`src/rtl/fetch_seq_if.sv`:
```
// fetch_seq_if: instruction-memory req/ack bus plus the execute-stage valid/ready handoff.
interface fetch_seq_if #(parameter int W = 15, parameter int IW = 16);
  logic imem_req;
  logic [W-1:0] imem_addr;
  logic imem_ack;
  logic [IW-1:0] imem_rdata;
  logic [IW-1:0] instr;
  logic instr_valid;
  logic instr_ready;
  modport master (
    output imem_req, imem_addr, instr, instr_valid,
    input imem_ack, imem_rdata, instr_ready
  );
  modport slave (
    input imem_req, imem_addr, instr, instr_valid,
    output imem_ack, imem_rdata, instr_ready
  );
endinterface

```
`src/rtl/fetch_seq.sv`:
```
// fetch_seq: fetch/execute/update sequencer driving the pcount controls with Hack jump evaluation.
module fetch_seq #(
  parameter int W = 15,
  parameter int IW = 16
) (
  input  logic         clk50m,
  input  logic         rst,
  input  logic         run,
  input  logic [W-1:0] pc,
  output logic         pc_en,
  output logic         pc_load,
  output logic         pc_inc,
  output logic [W-1:0] pc_target,
  fetch_seq_if.master  bus,
  input  logic         zr,
  input  logic         ng,
  input  logic [W-1:0] a_reg
);
  typedef enum logic [1:0] {IDLE, FETCH, EXEC, UPDATE} state_t;
  state_t state;
  logic taken;
  assign taken = bus.instr[IW-1] & ((bus.instr[2] & ng) | (bus.instr[1] & zr) | (bus.instr[0] & ~ng & ~zr));
  // pc is passed straight through so the first FETCH cycle sees the counter's post-UPDATE value
  assign bus.imem_addr = bus.imem_req ? pc : '0;
  always_ff @(posedge clk50m) begin
    if (rst) begin
      state <= IDLE;
      bus.imem_req <= 1'b0;
      bus.instr <= '0;
      bus.instr_valid <= 1'b0;
      pc_en <= 1'b0;
      pc_load <= 1'b0;
      pc_inc <= 1'b0;
      pc_target <= '0;
    end else begin
      unique case (state)
        IDLE: begin
          state <= run ? FETCH : IDLE;
          bus.imem_req <= run;
        end
        FETCH: if (bus.imem_ack) begin
          state <= EXEC;
          bus.imem_req <= 1'b0;
          bus.instr <= bus.imem_rdata;
          bus.instr_valid <= 1'b1;
        end
        EXEC: if (bus.instr_ready) begin
          state <= UPDATE;
          bus.instr_valid <= 1'b0;
          pc_en <= 1'b1;
          pc_load <= taken;
          pc_inc <= ~taken;
          pc_target <= taken ? a_reg : '0;
        end
        UPDATE: begin
          state <= run ? FETCH : IDLE;
          bus.imem_req <= run;
          pc_en <= 1'b0;
          pc_load <= 1'b0;
          pc_inc <= 1'b0;
          pc_target <= '0;
        end
      endcase
    end
  end
endmodule

```
`src/flat_wrapper.sv`:
```
// flat-port wrapper written by rule: the top's interface ports become plain ports
module fetch_seq_flat 
#(
  parameter int W = 15,
  parameter int IW = 16
)
  (clk50m, rst, run, pc, pc_en, pc_load, pc_inc, pc_target, zr, ng, a_reg, bus_imem_req, bus_imem_addr, bus_instr, bus_instr_valid, bus_imem_ack, bus_imem_rdata, bus_instr_ready);
  fetch_seq_if #(.W(W), .IW(IW)) bus_i ();
  input  logic clk50m;
  input  logic rst;
  input  logic run;
  input  logic [W-1:0] pc;
  output logic pc_en;
  output logic pc_load;
  output logic pc_inc;
  output logic [W-1:0] pc_target;
  input  logic zr;
  input  logic ng;
  input  logic [W-1:0] a_reg;
  output wire logic [$bits(bus_i.imem_req)-1:0] bus_imem_req;
  output wire logic [$bits(bus_i.imem_addr)-1:0] bus_imem_addr;
  output wire logic [$bits(bus_i.instr)-1:0] bus_instr;
  output wire logic [$bits(bus_i.instr_valid)-1:0] bus_instr_valid;
  input wire logic [$bits(bus_i.imem_ack)-1:0] bus_imem_ack;
  input wire logic [$bits(bus_i.imem_rdata)-1:0] bus_imem_rdata;
  input wire logic [$bits(bus_i.instr_ready)-1:0] bus_instr_ready;
  assign bus_imem_req = bus_i.imem_req;
  assign bus_imem_addr = bus_i.imem_addr;
  assign bus_instr = bus_i.instr;
  assign bus_instr_valid = bus_i.instr_valid;
  assign bus_i.imem_ack = bus_imem_ack;
  assign bus_i.imem_rdata = bus_imem_rdata;
  assign bus_i.instr_ready = bus_instr_ready;
  fetch_seq #(.W(W), .IW(IW)) u_core (.clk50m(clk50m), .rst(rst), .run(run), .pc(pc), .pc_en(pc_en), .pc_load(pc_load), .pc_inc(pc_inc), .pc_target(pc_target), .bus(bus_i), .zr(zr), .ng(ng), .a_reg(a_reg));
endmodule
```
`config.mk`:
```
export PLATFORM = ihp-sg13g2
export DESIGN_NAME = fetch_seq_flat
export DESIGN_NICKNAME = d
export VERILOG_FILES = /design/src/rtl/fetch_seq_if.sv /design/src/rtl/fetch_seq.sv /design/src/flat_wrapper.sv
export SDC_FILE = /design/constraint.sdc
export NUM_CORES = 1
export LEC_CHECK = 0
export BUFFER_PORTS_ARGS = -buffer_cell sg13g2_buf_4
export CAP_MARGIN = 20
export CORE_MARGIN = 24
export CORE_UTILIZATION = 30
export CTS_CLUSTER_SIZE = 5
export DETAILED_ROUTE_END_ITERATION = 16
export PLACE_DENSITY_LB_ADDON = 0.15
export SKIP_CTS_REPAIR_TIMING = 1
export SYNTH_ARGS = -nofsm -noshare
export SYNTH_HDL_FRONTEND = slang
export SYNTH_SLANG_ARGS = --single-unit
```
`constraint.sdc`:
```
create_clock -name clk50m -period 1.2 [get_ports clk50m]
set_input_delay 0.06 -clock clk50m [delete_from_list [all_inputs] [get_ports clk50m]]
set_output_delay 0.06 -clock clk50m [all_outputs]
set_load 0.05 [all_outputs]
```
## After elaboration in Yosys (flattened, before gate mapping)

Index checks and enable logic that the tools add are counted.

- Bits in registers: 38
- Input port bits: 53
- Output and inout bits: 51
- Word-level logic and storage cells: 52

- Equality and inequality tests: 5
- Muxes and demuxes: 19
- Bitwise operators: 10
- Reduce and logical (&&, ||, !) cells: 10

Operator list:

| cell | number |
|---|---|
| $mux 15 | 3 |
| $pmux 15 s2 | 1 |
| $pmux 1 s2 | 5 |
| $reduce_and 2->1 | 4 |
| $mux 1 | 7 |
| $pmux 2 s3 | 1 |
| $reduce_bool 2->1 | 3 |
| $and 1x1->1 | 5 |
| $eq 2x2->1 const B | 2 |
| $mux 2 | 2 |
| $ne 2x2->1 const B | 2 |
| $not 1->1 | 3 |
| $reduce_and 3->1 | 1 |
| $eq 2x1->1 const B | 1 |
| $logic_not 2->1 | 1 |
| $or 1x1->1 | 2 |
| $reduce_or 2->1 | 1 |

## Depth between registers and ports, before layout

Gate-level depths: netlist (run 1).

- Word-level depth: 8
- Depth in mapped cells: 7
- Gate-level depth less buffers: 4

## Worst setup path before layout (run 1)

No wires, ideal clock.

- Path kind: register -> register
- From: register u_core.bus.instr[0] (netlist name)
- To: register u_core.pc_target[0]
- Library setup time: 126 ps
- Arrival time: 884 ps
- Required time: 1074 ps
- Setup slack: 190 ps
- Stages on the path, launching flop included: 7
- Path buffers: 2
- Clock period less this slack: 1010 ps
- Path through: dfrbpq_1 -> nand2b_1 -> o21ai_1 -> nand3_1 -> buf_2 -> buf_8 -> o21ai_1

- Cells in the longest elaborated chain, start to end: 7

RTL lines:

| what | line | RTL |
|---|---|---|
| $and 1x1->1 (2 in series) | fetch_seq.sv:22 | `assign taken = bus.instr[IW-1] & ((bus.instr[2] & ng) \| (bus.instr[1] & zr) \| (bus.instr[0] & ~ng & ~zr));` |
| $or 1x1->1 | fetch_seq.sv:22 |  |
| $and 1x1->1 | fetch_seq.sv:22 |  |
| $mux 15 | fetch_seq.sv:53 | `pc_target <= taken ? a_reg : '0;` |
| $mux 15 | fetch_seq.sv:47 | `EXEC: if (bus.instr_ready) begin` |
| $pmux 15 s2 | fetch_seq.sv:36 | `unique case (state)` |
| to (signal assigned) | fetch_seq.sv:53 |  |
| to (decl) | fetch_seq.sv:13 | `output logic [W-1:0] pc_target,` |

No other way between the ends. The select of a mux whose other input is x is not followed.
A chain may end at the register's enable or synchronous reset.

## Final worst setup path (run 1)

- From: register u_core.state[0]
- To: register u_core.pc_target[8]

- Cells in the longest elaborated chain, start to end: 3
- Elaborated cells between the ends (all ways): 6
- Classes of those cells: eq/ne: 3; mux: 1; reduce/logical: 2

RTL lines:

| what | line | RTL |
|---|---|---|
| from (decl) | fetch_seq.sv:20 | `state_t state;` |
| from (signal assigned) | fetch_seq.sv:38 | `state <= run ? FETCH : IDLE;` |
| from (signal assigned) | fetch_seq.sv:56 | `state <= run ? FETCH : IDLE;` |
| $eq 2x2->1 | fetch_seq.sv:36 |  |
| $ne 2x2->1 (no line) or $reduce_bool 2->1 (tied branches) | -- |  |
| $reduce_and 2->1 (no line) | -- |  |

Several ways; a longest one is shown, not always the timed one.

==> results.py, run 1 <==
metrics = {
    "sta": {
        "skew_ns": 0.006592,
        "max_clock_freq_mhz": 980.2,
        "slew_headroom": 0.9333,
        "finalCritPeriodShare": 0.8501,
        "slew_violations": 0,
        "min_period_ns": 1.020,
        "drv_fanout": 0,
        "tns_ns": 0,
        "tightest_slew_ns": 0.1672,
        "rsz0062_at_grt": "no",
        "final-hold-violation-count": 0,
        "finalSetupViolations": 0,
    },
    "worst_setup_path": {
        "cp_common_cell": "buf_1",
        "critPathKind": "reg -> reg",
        "crit_chain": "buf_1 -> nor3_2 -> nand3_1 -> buf_1 -> o21ai_1",
        "worst_ep_required_time_ns": 1.29,
        "worstReg2RegStart": "u_core.state[0]",
        "critPathArrivalTime_ns": 1.11,
        "path_delay_family": "simple AND/OR/NAND/NOR gates",
        "path_max_fanout": 8,
        "startpoint": "u_core.state[0]",
        "cp-start-kind": "flop",
        "max_stage_delay_ns": 0.23,
        "cp_slowest_cell": "dfrbpq_1",
        "cp-end-kind": "flop",
        "critPathBufInv": 2,
    },
    "layout": {
        "finalNetCount": 424,
        "multi_input_area_um2": 1083,
        "instances_no_fill": 371,
        "seqCellArea_um2": 1862,
        "n_antenna_cell": 0,
        "drive_gt1_frac": 0.3154,
        "fillerInstances": 591,
        "syn_to_final_growth_pct": 68.32,
    },
    "job": {
        "cap_violations": 0,
    },
    "routing": {
        "drc": 0,
        "vias_per_cell": 4.577,
        "routed_wl_um": 8752,
        "wire_per_inst_um": 23.59,
        "wl_metal4_um": 34,
        "drtIter0Drc": 95,
        "vias": 1698,
        "antenna_left": 0,
        "wl_metal3_um": 3879,
        "firstDrtPassIters": 4,
        "wl_metal2_um": 4838,
    },
    "clocking": {
        "cts_sinks": 38,
        "clk_latency_ns": 0.23,
        "root_buffer": "buf_4",
        "cts_tree": "built",
        "cts_max_level": 3,
        "clk_pin_slew_ns": 0.05,
        "cts_made_buffers": 9,
        "ctsLongestPathBuffers": 2,
    },
    "synthesis": {
        "ys_seq_area_frac": 0.5774,
        "synth_top_area_frac": 0.5774,
        "synth.area.top_cells": "dfrbpq_1, nand2_1, a21oi_1",
        "syn_area_um2": 3224,
        "ys_types": 24,
        "synth_cells": 196,
        "synth_top_cell_by_area": "dfrbpq_1",
        "yosys_register_bits": 38,
        "avgSynthCellArea_um2": 16.45,
        "synth_flop_cell": "dfrbpq_1",
        "yosysWarnings": 1,
    },
    "placed_design": {
        "io_buffer_count": 103,
        "placedCellCount": 339,
        "routabilityCongestion": 0.5590,
        "dp_hpwl_um": 7218,
    },
    "floorplanning": {
        "initial_core_util": 0.3179,
        "die_h_um": 151.7,
        "io_pins": 104,
        "core_area_um2": 10140,
        "die_w_um": 151.7,
        "die-area_um2": 23000,
        "taps": 0,
        "fp-row-count": 26,
    },
    "hold_path": {
        "hold_path_class": "in -> reg",
        "min_from": "bus_imem_rdata[1]",
    },
    "global_routing": {
        "grtUsageTotal": 0.05059,
        "grt_max_degree": 9,
        "gr-total-overflow": 0,
        "grt_pass1_vias": 1783,
        "grt_pass1_wl_um": 12640,
        "antenna_found_initial": 0,
    },
    "power": {
        "worst_ir_drop_vdd_mv": 7.423,
        "p_per_area_nw_per_um2": 514.9,
        "leakagePower_nw": 335.6,
    },
    "status": {
        "status": "completed",
    },
}
worst paths after layout:
check                         to  slack (ns)  cells past startpoint
max          u_core.pc_target[8]        0.18                      5
min          u_core.bus.instr[1]       0.007                      3
max reg2reg  u_core.pc_target[8]        0.18                      5
min reg2reg  u_core.pc_target[0]        0.29                      2
power breakdown:
part           internal, W  total, W  switching (W)
registers          0.00176   0.00178      0.0000203
clock network     0.000280  0.000566       0.000286
logic             0.000224  0.000449       0.000225
flip-flops by register name (all words and copies together) (netlist names):
signal,flops
u_core.state,2
u_core.pc_inc,1
u_core.bus.instr,16
u_core.bus.imem_req,1
u_core.pc_en,1
u_core.bus.instr_valid,1
u_core.pc_load,1
u_core.pc_target,15
cells in the final DEF, fill, tap and decap left out:
cell | Yosys | layout
buf_4 | 2 | 112
buf_1 | 4 | 14
nand2b_1 | 4 | 4
nor2b_2 | 1 | 1
nor3_2 | 1 | 1
tiehi | 1 | 38
nor2_2 | 1 | 1
nor2b_1 | 2 | 2
a21oi_1 | 19 | 19
o21ai_1 | 17 | 17
dlygate4sd3_1 | 0 | 21
nand2_1 | 54 | 54
a21o_1 | 1 | 1
dfrbpq_1 | 38 | 38
a221oi_1 | 2 | 2
buf_2 | 3 | 1
inv_1 | 17 | 19
a22oi_1 | 1 | 1
nor2_1 | 2 | 2
nand3_1 | 1 | 1
nor3_1 | 2 | 2
buf_8 | 4 | 1
and2_1 | 17 | 17
and3_1 | 1 | 1
or2_1 | 1 | 1
kinds of logic (layout without fill, tap and decap cells):
| family | Yosys count | in the layout | synth area share |
|---|---|---|---|
| buffers and inverters | 30 | 168 | 0.08441 |
| flip-flops | 38 | 38 | 0.5774 |
| other | 1 | 38 | 0.002251 |
| AO/OA/AOI/OAI | 40 | 40 | 0.1176 |
| AND/OR/NAND/NOR | 87 | 87 | 0.2183 |
synthesized netlist by cell type, types with 2 or more instances:
| library cell | number |
|---|---|
| a221oi_1 | 2 |
| buf_1 | 4 |
| o21ai_1 | 17 |
| nor2b_1 | 2 |
| buf_8 | 4 |
| buf_2 | 3 |
| and2_1 | 17 |
| inv_1 | 17 |
| nor3_1 | 2 |
| a21oi_1 | 19 |
| nand2_1 | 54 |
| nand2b_1 | 4 |
| buf_4 | 2 |
| dfrbpq_1 | 38 |
| nor2_1 | 2 |
routing by layer:
| layer | GRT usage | part of all wire | vias to the layer above |
|---|---|---|---|
| Metal1 | - | - | 965 |
| Metal2 | 0.1211 | 0.55 | 725 |
| Metal3 | 0.08497 | 0.44 | 8 |
| Metal4 | 0 | 0.0039 | 0 |
| Metal5 | 0 | 0 | - |
final cells by class:
cell class / instances / area share
tie: 38 / 0.05082
inverter: 17 / 0.01705
clock buffer: 9 / 0.02407
clock inverter: 2 / 0.002006
sequential: 38 / 0.3430
multi-input combinational: 127 / 0.1996
timing repair buffer: 140 / 0.3634
worst min-delay path, stage by stage:
cell and delay (ns):
buf_4 0.06, nand2_1 0.03, a21oi_1 0.05
metrics by stage:
step / instance area, um2 / utilization / hold WS (ns) / total power, W / worst slack, ns
floorplan: 3493 / - / 0.1658 / 0.002020 / 0.1897
global placement: 4942 / 0.4873 / 0.2327 / 0.002205 / 0.2369
detailed placement: 4942 / 0.4873 / 0.2348 / 0.002207 / 0.2031
CTS: 5084 / 0.5013 / -0.008887 / 0.002776 / 0.1692
global route: 5427 / 0.5351 / 0.0008488 / 0.002904 / 0.05319
finish: 5427 / 0.5351 / 0.007092 / 0.002794 / 0.1798
No activity file was read; power rests on OpenSTA's default activity.
==> run 2: changes to the inputs <==
Settings changed: CORE_UTILIZATION 30 to 44.
==> run 2 against run 1 <==
Cell area decreased by 4.6%. Clock skew decreased by 0.0015 ns. Via count decreased by 3.5%. Combinational power decreased by 7.1%. Die area decreased by 22%. Sequential cell count unchanged. Largest power group unchanged. Highest routed layer unchanged.
==> results.py, run 2 (synthesis gave the netlist of run 1 again) <==
metrics = {
    "clocking": {
        "cts_sinks": 38,
        "cts_made_buffers": 9,
        "cts_max_level": 3,
        "cts_tree": "built",
        "clk_latency_ns": 0.22,
        "root_buffer": "buf_4",
        "ctsLongestPathBuffers": 2,
        "clk_pin_slew_ns": 0.04,
    },
    "worst_setup_path": {
        "worst_ep_required_time_ns": 1.29,
        "cp_common_cell": "buf_1",
        "path_max_fanout": 8,
        "max_stage_delay_ns": 0.21,
        "critPathKind": "reg -> reg",
        "critPathBufInv": 2,
        "cp_slowest_cell": "dfrbpq_1",
        "crit_chain": "buf_1 -> nor2_2 -> buf_1 -> nand2_1 -> a21oi_1",
        "path_delay_family": "buffers and inverters",
        "critPathArrivalTime_ns": 1.07,
        "cp-end-kind": "flop",
        "cp-start-kind": "flop",
    },
    "sta": {
        "max_clock_freq_mhz": 1015,
        "slew_headroom": 0.9320,
        "min_period_ns": 0.9849,
        "tightest_slew_ns": 0.1705,
        "drv_fanout": 0,
        "tns_ns": 0,
        "rsz0062_at_grt": "no",
        "slew_violations": 0,
        "fin_hold_ws_ns": 0.01371,
        "finalCritPeriodShare": 0.8208,
        "finalSetupViolations": 0,
        "skew_ns": 0.005096,
        "final-hold-violation-count": 0,
    },
    "routing": {
        "firstDrtPassIters": 4,
        "drc": 0,
        "drtIter0Drc": 117,
        "vias_per_cell": 4.601,
        "wire_per_inst_um": 23.19,
        "vias": 1638,
        "antenna_left": 0,
        "routed_wl_um": 8257,
    },
    "status": {
        "status": "completed",
    },
    "layout": {
        "instances_no_fill": 356,
        "finalNetCount": 409,
        "largest_register_ff_count": 16,
        "final_cell_mix": "buf_4, nand2_1, dfrbpq_1, tiehi",
        "regMostFlops": "u_core.bus.instr",
        "syn_to_final_growth_pct": 60.50,
        "n_antenna_cell": 0,
        "fillerInstances": 310,
        "drive_gt1_frac": 0.3258,
        "final_common_cell": "buf_4",
        "largestRegisters": "u_core.bus.instr (16), u_core.pc_target (15), u_core.state (2)",
    },
    "floorplanning": {
        "initial_core_util": 0.4754,
        "die-area_um2": 17850,
        "die_w_um": 133.6,
        "io_pins": 104,
        "core_area_um2": 6782,
        "die_h_um": 133.6,
        "fp-row-count": 21,
        "taps": 0,
    },
    "power": {
        "p_per_area_nw_per_um2": 532.2,
        "worst_ir_drop_vdd_mv": 7.217,
        "power_w": 0.002754,
        "leakagePower_nw": 143.3,
    },
    "global_routing": {
        "grt_pass1_vias": 1722,
        "grtUsageTotal": 0.06337,
        "antenna_found_initial": 0,
        "grt_pass1_wl_um": 11970,
        "grt_max_degree": 9,
        "gr-total-overflow": 0,
    },
    "hold_path": {
        "hold_path_class": "in -> reg",
    },
    "job": {
        "cap_violations": 0,
    },
    "placed_design": {
        "routabilityCongestion": 0.5460,
        "dp_hpwl_um": 7046,
        "placedCellCount": 338,
        "io_buffer_count": 103,
    },
}
## run 2: changes by cell type in the layout (fill, tap and decap cells not counted), sizes merged
cell         before  now
dlygate4sd3      21    7
buf             128  127
## run 2: tightest hold or removal path, cell delays in order
cell and delay [ns]:
buf_4 0.06, nand2_1 0.03, a21oi_1 0.05
## run 2: final timing paths
check | start | endpoint | slack, ns | cells past startpoint
setup / recovery | u_core.state[1] | u_core.bus.instr[9] | 0.22 | 5
hold / removal | bus_imem_rdata[7] | u_core.bus.instr[7] | 0.01 | 3
setup reg to reg | u_core.state[1] | u_core.bus.instr[9] | 0.22 | 5
hold reg to reg | u_core.pc_target[6] | u_core.pc_target[6] | 0.29 | 2
## run 2: power breakdown
part           internal, W  total [W]  switching, W
sequential         0.00176    0.00178     0.0000181
clock             0.000280   0.000559      0.000280
combinational     0.000196   0.000417      0.000220
total              0.00224    0.00275      0.000518
## run 2: cell type report
type                    count  area, um2  area share
inverters                  17      92.53     0.01788
repair buffers            125       1720      0.3324
flip-flops and latches     38       1862      0.3597
clock buffers               9      130.6     0.02525
clock inverters             2      10.89    0.002104
multi-input cells         127       1083      0.2093
tie cells                  38      275.8     0.05330
## run 2: per-layer routing
metal   vias up  track usage  routed length [um]  part of all wire
Metal1      933            -                   -                 -
Metal2      695       0.1625                4664              0.56
Metal3       10      0.09820                3555              0.43
Metal4        0            0                  38            0.0046
Metal5        -            0                   0                 0
## run 2: metrics by stage
step	area, um2	util	setup WS [ns]
after CTS	5060	0.7461	0.2022
after floorplan	3493	-	0.1897
after global routing	5175	0.7630	0.1039
final	5175	0.7630	0.2151
after global placement	4919	0.7253	0.2568
after detailed placement	4919	0.7253	0.2136
==> run 3: changes to the inputs <==
Settings changed: CORE_UTILIZATION 44 to 42.
Clock period 1.2 ns to 0.8 ns, I/O delays scaled along.
==> run 3 against run 2 <==
The run now ends with setup timing unresolved. Sequential power increased by 50%. Core utilization grew 10 points. Clock-buffer cell count increased by 5. Clock skew grew 0.00093 ns. Setup slack lost 0.32 ns. Cell area up 21%.
==> results.py, run 3 (synthesis gave the netlist of run 1 again) <==
metrics = {
    "placed_design": {
        "placed_cell_area_um2": 5109,
        "dp_hpwl_um": 7195,
        "io_buffer_count": 103,
        "placedCellCount": 354,
        "routabilityCongestion": 0.5191,
    },
    "layout": {
        "final_common_cell": "buf_4",
        "largestRegisters": "u_core.bus.instr (16), u_core.pc_target (15), u_core.state (2)",
        "stdcell_area_um2": 6267,
        "fillerInstances": 246,
        "largest_register_ff_count": 16,
        "n_antenna_cell": 0,
        "regMostFlops": "u_core.bus.instr",
        "instances_no_fill": 406,
        "finalNetCount": 454,
        "drive_gt1_frac": 0.4458,
        "final_cell_mix": "buf_4, tiehi, nand2_1, dfrbpq_1, dlygate4sd3_1",
        "syn_to_final_growth_pct": 94.37,
    },
    "global_routing": {
        "grt_max_degree": 9,
        "antenna_found_initial": 0,
        "grt_pass1_vias": 1698,
        "grtUsageTotal": 0.06183,
        "gr-total-overflow": 0,
        "grt_pass1_wl_um": 11780,
    },
    "floorplanning": {
        "core_area_um2": 7265,
        "die_h_um": 135.6,
        "fp-row-count": 22,
        "taps": 0,
        "die_w_um": 135.6,
        "die-area_um2": 18390,
        "initial_core_util": 0.4438,
        "io_pins": 104,
    },
    "worst_setup_path": {
        "path_max_fanout": 8,
        "critPathArrivalTime_ns": 1.00,
        "worstReg2RegStart": "u_core.state[1]",
        "worst_ep_required_time_ns": 0.89,
        "cp-end-kind": "flop",
        "rr_endpoint": "u_core.pc_target[1]",
        "cp-start-kind": "flop",
        "r2r_slack_ns": -0.11,
        "critPathKind": "reg -> reg",
        "reg2regPathDepth": 5,
    },
    "sta": {
        "drv_fanout": 0,
        "tightest_slew_ns": 0.2212,
        "finalWorstSetupSlack_ns": -0.1087,
        "final-hold-violation-count": 0,
        "min_period_ns": 0.9087,
        "rsz0062_at_grt": "yes",
        "skew_ns": 0.006024,
        "max_clock_freq_mhz": 1100,
        "finalSetupViolations": 33,
        "slew_headroom": 0.9118,
        "slew_violations": 0,
        "finalCritPeriodShare": 1.136,
    },
    "routing": {
        "vias_per_cell": 4.638,
        "wl_metal3_um": 3584,
        "wire_per_inst_um": 25.47,
        "wl_metal4_um": 180,
        "drc": 0,
        "vias": 1883,
        "wl_metal2_um": 6569,
        "drtIter0Drc": 110,
        "antenna_left": 0,
        "routed_wl_um": 10340,
        "firstDrtPassIters": 4,
    },
    "clocking": {
        "cts_tree": "built",
        "cts_sinks": 38,
        "cts_made_buffers": 9,
        "ctsLongestPathBuffers": 2,
        "root_buffer": "buf_4",
        "clk_pin_slew_ns": 0.04,
        "clk_latency_ns": 0.22,
        "cts_max_level": 3,
    },
    "power": {
        "worst_ir_drop_vdd_mv": 15.87,
        "leakagePower_nw": 138.6,
        "p_per_area_nw_per_um2": 720.6,
    },
    "status": {
        "status": "finished, violations left",
        "violations": "setup timing",
    },
    "job": {
        "cap_violations": 0,
    },
    "hold_path": {
        "hold_path_class": "in -> reg",
        "min_from": "bus_imem_ack",
        "min_delay_path_depth": 4,
        "hold_end": "u_core.bus.imem_req",
    },
}
-- run 3: cell count changes in the layout (fill, tap and decap cells not counted), sizes merged --
| cell | change |
|---|---|
| dlygate4sd3 | +24 |
| buf | +26 |
-- run 3: how the worst max path moves through the flow --
| stage | start | endpoint |
|---|---|---|
| after floorplan | u_core.bus.instr[0] | u_core.pc_target[0] |
| after global placement | u_core.state[0] | u_core.bus.instr[0] |
| after detailed placement | u_core.bus.instr[0] | u_core.pc_target[11] |
| after CTS | u_core.bus.imem_req | bus_imem_addr[8] |
| after global routing | u_core.state[1] | u_core.pc_target[5] |
| final | u_core.state[1] | u_core.pc_target[1] |
-- run 3: critical path, stage by stage (launching register included) --
cell      delay, ns
dfrbpq_2       0.20
nand2_1        0.07
nor3_2         0.11
nand3_1        0.16
buf_4          0.14
o21ai_1        0.10
-- run 3: final cells by class --
cell class | instances | area, um2 | share of cell area
tie | 38 | 275.8 | 0.04401
multi-input combinational | 127 | 1259 | 0.2009
timing repair buffer | 170 | 2589 | 0.4131
clock inverter | 2 | 10.89 | 0.001737
inverter | 17 | 92.53 | 0.01477
sequential | 38 | 1872 | 0.2988
clock buffer | 14 | 166.9 | 0.02664
-- run 3: per-stage QoR --
step                total power (W)  utilization  setup slack [ns]  hold slack (ns)  setup TNS (ns)
floorplan                  0.003045            -           -0.1256           0.1458          -1.488
global placement           0.003331       0.7033          -0.04202           0.2103         -0.6308
detailed placement         0.003343       0.7033          -0.06840           0.2113          -1.213
CTS                        0.004266       0.7278          -0.09625         -0.03298          -3.049
global route               0.004666       0.8626           -0.1917          0.04440          -4.787
finish                     0.004516       0.8626           -0.1087          0.05332          -2.191
-- run 3: power by group --
part / switching (W) / total [W] / internal (W)
Clock: 0.000447 / 0.000937 / 0.000490
Combinational: 0.000410 / 0.000905 / 0.000495
Sequential: 0.0000293 / 0.00267 / 0.00264
-- run 3: routing by layer --
layer / share of wire / GRT usage
Metal5: 0.00039 / 0
Metal4: 0.017 / 0
Metal3: 0.35 / 0.08816
Metal2: 0.64 / 0.1687
